## src/rtl/div_pwm_pkg.sv

```systemverilog
// div_pwm_pkg: shared register map constants and address decode for div_pwm_mc.
// Optional feature macro: DIV_PWM_DUTY_EN (adds per-channel duty registers / PWM mode).
package div_pwm_pkg;

  localparam int CTRL_OFS   = 0;
  localparam int STATUS_OFS = 1;
  localparam int CH_BASE    = 2;
  localparam int CH_STRIDE  = 2;

  // Which per-channel register a channel-window address selects
  typedef enum logic {
    FIELD_PERIOD = 1'b0,
    FIELD_DUTY   = 1'b1
  } field_t;

  typedef struct packed {
    logic       hit;
    logic [2:0] idx;
    field_t     field;
  } chan_sel_t;

  // Map a word address onto a channel index and register field; hit=0 outside the channel window
  function automatic chan_sel_t decode_chan(input int addr, input int ch_num);
    chan_sel_t sel;
    int        rel;
    sel.hit   = 1'b0;
    sel.idx   = 3'd0;
    sel.field = FIELD_PERIOD;
    rel       = addr - CH_BASE;
    if (rel >= 0 && rel < CH_STRIDE * ch_num) begin
      sel.hit   = 1'b1;
      sel.idx   = 3'(rel / CH_STRIDE);
      sel.field = ((rel % CH_STRIDE) == 1) ? FIELD_DUTY : FIELD_PERIOD;
    end
    return sel;
  endfunction

endpackage

```

## src/rtl/div_pwm_mc_chan.sv

```systemverilog
// div_pwm_chan: one divider/PWM channel with programmed registers, active shadows,
// counter and registered output. Optional feature macro: DIV_PWM_DUTY_EN
// (defined: PWM out = cnt < duty; undefined: output toggles at every wrap).
module div_pwm_chan
  import div_pwm_pkg::*;
#(
  parameter int CNT_W = 32
) (
  input  logic             csi_clk,
  input  logic             csi_reset,
  input  logic             enable,
  input  logic             wr_period,
  input  logic [CNT_W-1:0] wdata,
`ifdef DIV_PWM_DUTY_EN
  input  logic             wr_duty,
  output logic [CNT_W-1:0] duty,
`endif
  output logic [CNT_W-1:0] period,
  output logic             clk_out
);

  logic [CNT_W-1:0] cnt;
  logic [CNT_W-1:0] period_act;
`ifdef DIV_PWM_DUTY_EN
  logic [CNT_W-1:0] duty_act;
`endif

  // Programmed period register; the counter only sees it through the shadow
  always_ff @(posedge csi_clk or posedge csi_reset) begin
    if (csi_reset) begin
      period <= '0;
    end else if (wr_period) begin
      period <= wdata;
    end
  end

`ifdef DIV_PWM_DUTY_EN
  // Programmed duty register; loaded into the shadow only at a wrap or while disabled
  always_ff @(posedge csi_clk or posedge csi_reset) begin
    if (csi_reset) begin
      duty <= '0;
    end else if (wr_duty) begin
      duty <= wdata;
    end
  end
`endif

  // Counter, shadow reload at the wrap, and the registered output
  always_ff @(posedge csi_clk or posedge csi_reset) begin
    if (csi_reset) begin
      cnt        <= '0;
      period_act <= '0;
`ifdef DIV_PWM_DUTY_EN
      duty_act   <= '0;
`endif
      clk_out    <= 1'b0;
    end else if (!enable) begin
      cnt        <= '0;
      clk_out    <= 1'b0;
      period_act <= period;
`ifdef DIV_PWM_DUTY_EN
      duty_act   <= duty;
`endif
    end else begin
`ifdef DIV_PWM_DUTY_EN
      clk_out <= (cnt < duty_act);
`endif
      if (cnt == period_act) begin
        cnt        <= '0;
        period_act <= period;
`ifdef DIV_PWM_DUTY_EN
        duty_act   <= duty;
`else
        clk_out    <= ~clk_out;
`endif
      end else begin
        cnt <= cnt + 1'b1;
      end
    end
  end

endmodule

```

## src/rtl/div_pwm_mc.sv

```systemverilog
// div_pwm_mc: multi-channel clock divider / PWM generator behind an Avalon-MM slave.
// Holds CTRL, address decode and the registered read mux; channels live in div_pwm_chan.
// Optional feature macro: DIV_PWM_DUTY_EN (per-channel DUTY registers and PWM output).
module div_pwm_mc
  import div_pwm_pkg::*;
#(
  parameter int CH_NUM = 4,
  parameter int CNT_W  = 32,
  parameter int ADDR_W = 4
) (
  input  logic              csi_clk,
  input  logic              csi_reset,
  input  logic              avs_chipselect,
  input  logic [ADDR_W-1:0] avs_address,
  input  logic              avs_write,
  input  logic [31:0]       avs_writedata,
  input  logic              avs_read,
  output logic [31:0]       avs_readdata,
  output logic [CH_NUM-1:0] coe_clk_out
);

  logic [CH_NUM-1:0]            ctrl;
  logic [CH_NUM-1:0][CNT_W-1:0] period_q;
  logic [CH_NUM-1:0]            wr_period;
`ifdef DIV_PWM_DUTY_EN
  logic [CH_NUM-1:0][CNT_W-1:0] duty_q;
  logic [CH_NUM-1:0]            wr_duty;
`endif
  logic                         wr_en;
  logic                         rd_en;
  int                           addr_int;
  chan_sel_t                    sel;
  logic [31:0]                  rd_next;

  assign wr_en    = avs_chipselect & avs_write;
  assign rd_en    = avs_chipselect & avs_read;
  assign addr_int = int'(avs_address);
  assign sel      = decode_chan(addr_int, CH_NUM);

  // Per-channel write strobes from the decoded address
  always_comb begin
    wr_period = '0;
`ifdef DIV_PWM_DUTY_EN
    wr_duty   = '0;
`endif
    for (int i = 0; i < CH_NUM; i++) begin
      if (wr_en && sel.hit && sel.idx == 3'(i)) begin
        if (sel.field == FIELD_PERIOD) begin
          wr_period[i] = 1'b1;
        end
`ifdef DIV_PWM_DUTY_EN
        else begin
          wr_duty[i] = 1'b1;
        end
`endif
      end
    end
  end

  // CTRL register: one enable bit per channel
  always_ff @(posedge csi_clk or posedge csi_reset) begin
    if (csi_reset) begin
      ctrl <= '0;
    end else if (wr_en && addr_int == CTRL_OFS) begin
      ctrl <= avs_writedata[CH_NUM-1:0];
    end
  end

  // Read mux: zero-extended register contents, unmapped addresses return 0
  always_comb begin
    rd_next = '0;
    if (addr_int == CTRL_OFS) begin
      rd_next[CH_NUM-1:0] = ctrl;
    end else if (addr_int == STATUS_OFS) begin
      rd_next[CH_NUM-1:0] = coe_clk_out;
    end else if (sel.hit) begin
      for (int i = 0; i < CH_NUM; i++) begin
        if (sel.idx == 3'(i)) begin
          if (sel.field == FIELD_PERIOD) begin
            rd_next[CNT_W-1:0] = period_q[i];
          end
`ifdef DIV_PWM_DUTY_EN
          else begin
            rd_next[CNT_W-1:0] = duty_q[i];
          end
`endif
        end
      end
    end
  end

  // Registered read data, held until the next read
  always_ff @(posedge csi_clk or posedge csi_reset) begin
    if (csi_reset) begin
      avs_readdata <= '0;
    end else if (rd_en) begin
      avs_readdata <= rd_next;
    end
  end

  for (genvar g = 0; g < CH_NUM; g++) begin : g_chan
    div_pwm_chan #(
      .CNT_W(CNT_W)
    ) u_chan (
      .csi_clk  (csi_clk),
      .csi_reset(csi_reset),
      .enable   (ctrl[g]),
      .wr_period(wr_period[g]),
      .wdata    (avs_writedata[CNT_W-1:0]),
`ifdef DIV_PWM_DUTY_EN
      .wr_duty  (wr_duty[g]),
      .duty     (duty_q[g]),
`endif
      .period   (period_q[g]),
      .clk_out  (coe_clk_out[g])
    );
  end

endmodule

```

## config.mk

```make
export PLATFORM = ihp-sg13g2
export DESIGN_NAME = div_pwm_mc
export DESIGN_NICKNAME = d
export VERILOG_FILES = /design/src/rtl/div_pwm_pkg.sv /design/src/rtl/div_pwm_mc_chan.sv /design/src/rtl/div_pwm_mc.sv
export SDC_FILE = /design/constraint.sdc
export NUM_CORES = 1
export LEC_CHECK = 0
export ABC_AREA = 1
export BUFFER_PORTS_ARGS = -buffer_cell sg13g2_buf_2
export CAP_MARGIN = 20
export CORE_ASPECT_RATIO = 2
export CORE_MARGIN = 24
export CORE_UTILIZATION = 57
export CTS_BUF_LIST = sg13g2_buf_16
export DETAILED_ROUTE_END_ITERATION = 10
export GPL_ROUTABILITY_DRIVEN = 0
export HOLD_SLACK_MARGIN = 0.05
export PLACE_DENSITY = 0.75
export SLEW_MARGIN = 20
export SYNTH_ARGS = -nofsm -noshare
export SYNTH_HDL_FRONTEND = slang
export SYNTH_HIERARCHICAL = 1
export SYNTH_SLANG_ARGS = --single-unit
```

## constraint.sdc

```tcl
create_clock -name csi_clk -period 2.8 [get_ports csi_clk]
set_input_delay 0.28 -clock csi_clk [delete_from_list [all_inputs] [get_ports csi_clk]]
set_output_delay 0.28 -clock csi_clk [all_outputs]
set_load 0.02 [all_outputs]
```

## Word level (Yosys, flattened, before mapping)

Cells that the tools add are included.

- Output and inout bits: 36
- Logic and storage cells: 102
- Input bits: 41
- Register bits: 424

- Bitwise gates (word level): 7
- $add $sub $neg: 6
- Equal/unequal tests: 13
- Multiplexer cells: 47
- Magnitude comparators: 2
- Reductions and logical operators: 9

Operator list:

| kind | number |
|---|---|
| 2-to-1 mux 32 bit | 28 |
| adder 32 x 1 -> 32 bit, second input constant | 4 |
| == test 32 bit | 4 |
| 2-to-1 mux 28 bit | 2 |
| zero test 32 bit | 1 |
| 2-to-1 mux 1 bit | 14 |
| 2-to-1 mux 4 bit | 2 |
| inequality test 2 x 1 -> 1 bit, second input constant | 4 |
| logical AND 1 bit | 7 |
| == test 3 x 2 -> 1 bit, second input constant | 2 |
| greater-or-equal comparator 5 x 1 -> 1 bit, second input constant | 1 |
| less-than comparator 5 bit, second input constant | 1 |
| 2-to-1 mux 5 bit | 1 |
| subtractor 4 x 2 -> 5 bit, second input constant | 1 |
| == test 4 x 2 -> 1 bit, second input constant | 1 |
| NOT 1 bit | 4 |
| adder 3 x 1 -> 3 bit | 1 |
| AND 1 bit | 3 |
| == test 3 x 1 -> 1 bit, second input constant | 1 |
| zero test 3 bit | 1 |
| == test 2 bit, second input constant | 1 |

## Logic depth before layout (Yosys ltp)

- Depth after elaboration: 19
- Mapped depth: 14
- Gate-level depth less buffers: 14

## By module

The synthesis kept the hierarchy.

By module, submodules not included:

| module | cells each | instances | area each (um^2) |
|---|---|---|---|
| div_pwm_chan | 389 | 4 | 7692.6 |
| div_pwm_mc | 321 | 1 | 4184.6 |

## Worst setup path after synthesis

Ideal clock, no wire load.

- Path kind: reg-to-reg
- From: register g_chan[0].u_chan.cnt[0]
- To: register g_chan[0].u_chan.cnt[31]
- Arrival time: 2095 ps
- Path slack: 586 ps
- Setup time: 119 ps
- Data required time: 2681 ps
- Path buffers: 0
- Cell stages (with the launch flop): 14
- Cell sequence: dfrbpq_1 > nand3_1 > nor3_2 > nand4_1 > nor3_2 > nand4_1 > nor3_2 > nand4_1 > nor3_2 > nand4_1 > nor3_2 > nand3_1 > nand2_1 > nor2b_2

- Cells in the longest elaborated chain, start to end: 3
- Elaborated cells on any way between the ends: 4
- Classes of those cells: add/sub (1); eq/ne (1); mux (2)

RTL lines:

| item | RTL line | text |
|---|---|---|
| start, declared | div_pwm_mc_chan.sv:22 | `logic [CNT_W-1:0] cnt;` |
| start signal, assigned | div_pwm_mc_chan.sv:77 | `cnt <= cnt + 1'b1;` |
| adder 32 x 1 -> 32 bit / == test 32 bit (equally long branches) | div_pwm_mc_chan.sv:77, div_pwm_mc_chan.sv:68 |  |
| 2-to-1 mux 32 bit (*) | div_pwm_mc_chan.sv:68 | `if (cnt == period_act) begin` |
| 2-to-1 mux 32 bit (*) | div_pwm_mc_chan.sv:57 | `end else if (!enable) begin` |

Mark *: on every way between the ends. The rest lies on a longest branch, timed or not.
A chain may end at the register's enable or synchronous reset.

## Worst setup path after layout

- From: register g_chan[3].u_chan.cnt[0]
- To: register g_chan[3].u_chan.cnt[29]

- Cells in the longest elaborated chain, start to end: 3
- Elaborated cells on any way between the ends: 4
- Classes of those cells: add/sub (1); eq/ne (1); mux (2)

RTL lines:

| item | RTL line |
|---|---|
| start, declared | div_pwm_mc_chan.sv:22 |
| start signal, assigned | div_pwm_mc_chan.sv:77 |
| adder 32 x 1 -> 32 bit / == test 32 bit (equally long branches) | div_pwm_mc_chan.sv:77, div_pwm_mc_chan.sv:68 |
| 2-to-1 mux 32 bit (*) | div_pwm_mc_chan.sv:68 |
| 2-to-1 mux 32 bit (*) | div_pwm_mc_chan.sv:57 |

Marked as above.

==> results.json <==
{
  "core_area_um2": 60800,
  "clock_power_share_pct": 30.6,
  "die_h_um": 398,
  "critical_path_peak_fanout": 6,
  "drt-initial-drc-count": 1413,
  "status": "finished clean",
  "die_w_um": 223,
  "area_growth_syn_to_layout_pct": 12.9,
  "diodes": 0,
  "rows": 92,
  "clock_latency_ps": 290,
  "crit_path_frequent_cell": "nor3_2",
  "rsz0062_at_grt": "yes",
  "grt_overflow": 0,
  "slew_headroom_pct": 79.2,
  "tightest_slew_ps": 522,
  "postRouteWirelength_um": 76300,
  "dieArea_um2": 88900,
  "multi_input_area_um2": 12500,
  "io_buffers": 76,
  "yosys.area.top_type": "dfrbpq_1",
  "crit_path_end_kind": "register",
  "grt_pass1_vias": 14300,
  "cts-root-buf": "buf_16",
  "syn_inst": 1877,
  "synthTopCellsByArea": "dfrbpq_1 (59%), mux2_1 (9.6%), nand2_1 (5.5%)",
  "htreeDepth": 3,
  "start_kind": "register",
  "net-switching-power_mw": 3.13,
  "holdCritPathClass": "primary input to register",
  "netlist.area_leader.share_pct": 59.4,
  "worst_path_max_delay_cell": "dfrbpq_1",
  "syn-num-nets": 1918,
  "grt_util_all_layers_pct": 11.3,
  "grt_max_degree": 9,
  "power_density_nw_per_um2": 423,
  "grt_pass1_wl_um": 111000,
  "swShare_pct": 18.8,
  "nets": 2171,
  "hold_viol": 0,
  "seqCellArea_um2": 20800,
  "pwr-share-seq_pct": 59.7,
  "cp_cell_sequence": "nand3_1 -> nor3_2 -> nand4_1 -> nor3_2 -> nand4_1 -> nor3_2 -> nand4_1 -> nor3_2 -> nand4_1 -> nor3_2 -> buf_2 -> inv_2 -> nor3_2 -> nor2_1 -> nor2_2",
  "cap_violations": 0,
  "final.period_utilization_pct": 92.9,
  "final_area_um2": 39500,
  "peakVddDrop_mv": 6.32,
  "clock_sink_count": 424,
  "vias_per_cell": 7.08,
  "pwr-share-comb_pct": 9.8,
  "firstDrtPassIters": 5,
  "clk_path_buf_depth": 3,
  "n_tap_cell": 0,
  "syn_avg_cell_area_um2": 18.6,
  "drv_fanout": 0,
  "drc": 0,
  "hpwl_um": 61300,
  "p_leak_nw": 1590,
  "cp.required_ps": 2970,
  "drive_above_1_share_pct": 9.53,
  "wl_per_cell_um": 35.8,
  "antenna_found_initial": 0,
  "internal_power_mw": 13.5,
  "cts_tree": "built",
  "num_vias": 15100,
  "finalSetupViolations": 0,
  "dpl-instance-area_um2": 36400,
  "yosys_warnings": 7,
  "path_buf_inv": 2,
  "cts.repair.resized": 0,
  "ys_ff_latch": 424,
  "ys_types": 25,
  "crit_type": "register to register",
  "fin_util_pct": 64.9,
  "start_util_pct": 57.5,
  "clk_pin_slew_ps": 20,
  "drv_slew": 0,
  "max_stage_delay_ps": 230,
  "numCtsBuffers": 62,
  "cp.arrival_ps": 2770,
  "fillCellCount": 2808,
  "synth_area_um2": 35000,
  "holdBufCountCts": 0,
  "final_antenna_net_count": 0,
  "min_period_ps": 2600,
  "fin_skew_ps": 7.57,
  "ios": 77,
  "ys_seq_area_share_pct": 59.4,
  "crit_family": "simple AND/OR/NAND/NOR gates",
  "fmax_mhz": 384
}
-- flip-flops by register name (all words and copies together), names as in the netlist --
name                      cells
g_chan.u_chan/cnt           128
avs_readdata                 32
g_chan.u_chan/clk_out         4
g_chan.u_chan/period_act    128
g_chan.u_chan/period        128
ctrl                          4
-- worst paths after layout --
check | startpoint | slack [ps] | end | cells after the start
min | avs_writedata[5] | 230 | g_chan[1].u_chan/period[5] | 3
max | g_chan[3].u_chan/cnt[0] | 200 | g_chan[3].u_chan/cnt[29] | 15
max in group asynchronous | csi_reset | 1570 | g_chan[1].u_chan/period[26] | 5
min in group asynchronous | csi_reset | 330 | g_chan[2].u_chan/cnt[20] | 2
max reg2reg | g_chan[3].u_chan/cnt[0] | 200 | g_chan[3].u_chan/cnt[29] | 15
min reg2reg | avs_readdata[8] | 290 | avs_readdata[8] | 2
-- Yosys cell counts --
library cell / instances
dfrbpq_1: 424
nand2_1: 263
inv_1: 214
mux2_1: 184
nor2_1: 135
nor3_1: 96
o21ai_1: 91
a22oi_1: 84
buf_1: 65
xor2_1: 64
nand3_1: 59
nand4_1: 41
nor3_2: 31
a21oi_1: 24
nor2b_1: 22
nor4_1: 21
xnor2_1: 13
and2_1: 12
nand2b_1: 8
nor2_2: 8
and3_1: 5
buf_2: 4
inv_2: 4
nor2b_2: 4
nand3b_1: 1
-- layout make-up --
cell class | count | area share, %
clock buffer | 65 | 7.47
inverter | 218 | 3.03
multi-input combinational | 1166 | 31.6
sequential | 424 | 52.6
timing repair buffer | 258 | 5.23
-- per-layer routing --
layer   vias to the layer above  track usage, %  wire length, um
Metal1                     7172               -                -
Metal4                        8            2.73             8830
Metal2                     7089            31.0            41500
Metal5                        -               0                8
Metal3                      813            13.4            25900
-- worst reg2reg max path: cells and delay by family, from the launching register on --
family | cells | stage delay, ps
buffers and inverters | 2 | 180
flip-flops | 1 | 230
AND/OR/NAND/NOR | 13 | 2070
-- power by group through the flow --
stage | Clock, mW | Sequential [mW] | Combinational [mW]
finish | 5.10 | 9.95 | 1.63
global placement | 0 | 9.99 | 1.56
floorplan | 0 | 9.80 | 1.12
global route | 5.31 | 10.0 | 1.78
detailed placement | 0 | 10.0 | 1.60
CTS | 5.12 | 9.96 | 1.62
-- cells by family after synthesis --
family	synth area share, %
compound gates	5.59
xor+xnor	3.20
buf+inv	4.87
flops	59.4
mux	9.55
simple gates	17.4
-- cell usage in the layout, fill, tap and decap left out, types with 5 or more instances in the layout --
| cell type | netlist | final |
|---|---|---|
| a21oi_1 | 24 | 24 |
| a22oi_1 | 84 | 84 |
| and2_1 | 12 | 12 |
| and3_1 | 5 | 5 |
| buf_1 | 65 | 167 |
| buf_16 | 0 | 65 |
| buf_2 | 4 | 88 |
| dfrbpq_1 | 424 | 424 |
| inv_1 | 214 | 214 |
| mux2_1 | 184 | 184 |
| nand2_1 | 263 | 263 |
| nand2b_1 | 8 | 8 |
| nand3_1 | 59 | 59 |
| nand4_1 | 41 | 41 |
| nor2_1 | 135 | 135 |
| nor2_2 | 8 | 8 |
| nor2b_1 | 22 | 22 |
| nor3_1 | 96 | 96 |
| nor3_2 | 31 | 31 |
| nor4_1 | 21 | 21 |
| o21ai_1 | 91 | 91 |
| xnor2_1 | 13 | 13 |
| xor2_1 | 64 | 64 |
-- through the flow --
stage | instances | power [mW] | TNS [ps] | hold WS (ps) | setup slack [ps]
6_report | 2131 | 16.7 | 0 | 226 | 199
5_1_grt | 2131 | 17.1 | -59.4 | 165 | -27.0
4_1_cts | 2124 | 16.7 | 0 | 195 | 151
3_5_place_dp | 2059 | 11.6 | 0 | 287 | 175
3_3_place_gp | 2059 | 11.6 | 0 | 284 | 352
2_1_floorplan | 1877 | 10.9 | 0 | 276 | 586
-- repair_timing --
item | 4_1_cts | 5_1_grt
endpoints found under the setup margin | 0 | 13
hold endpoints to repair | 0 | 0
setup buffers | 0 | 7
No activity file was read; power rests on OpenSTA's default activity.
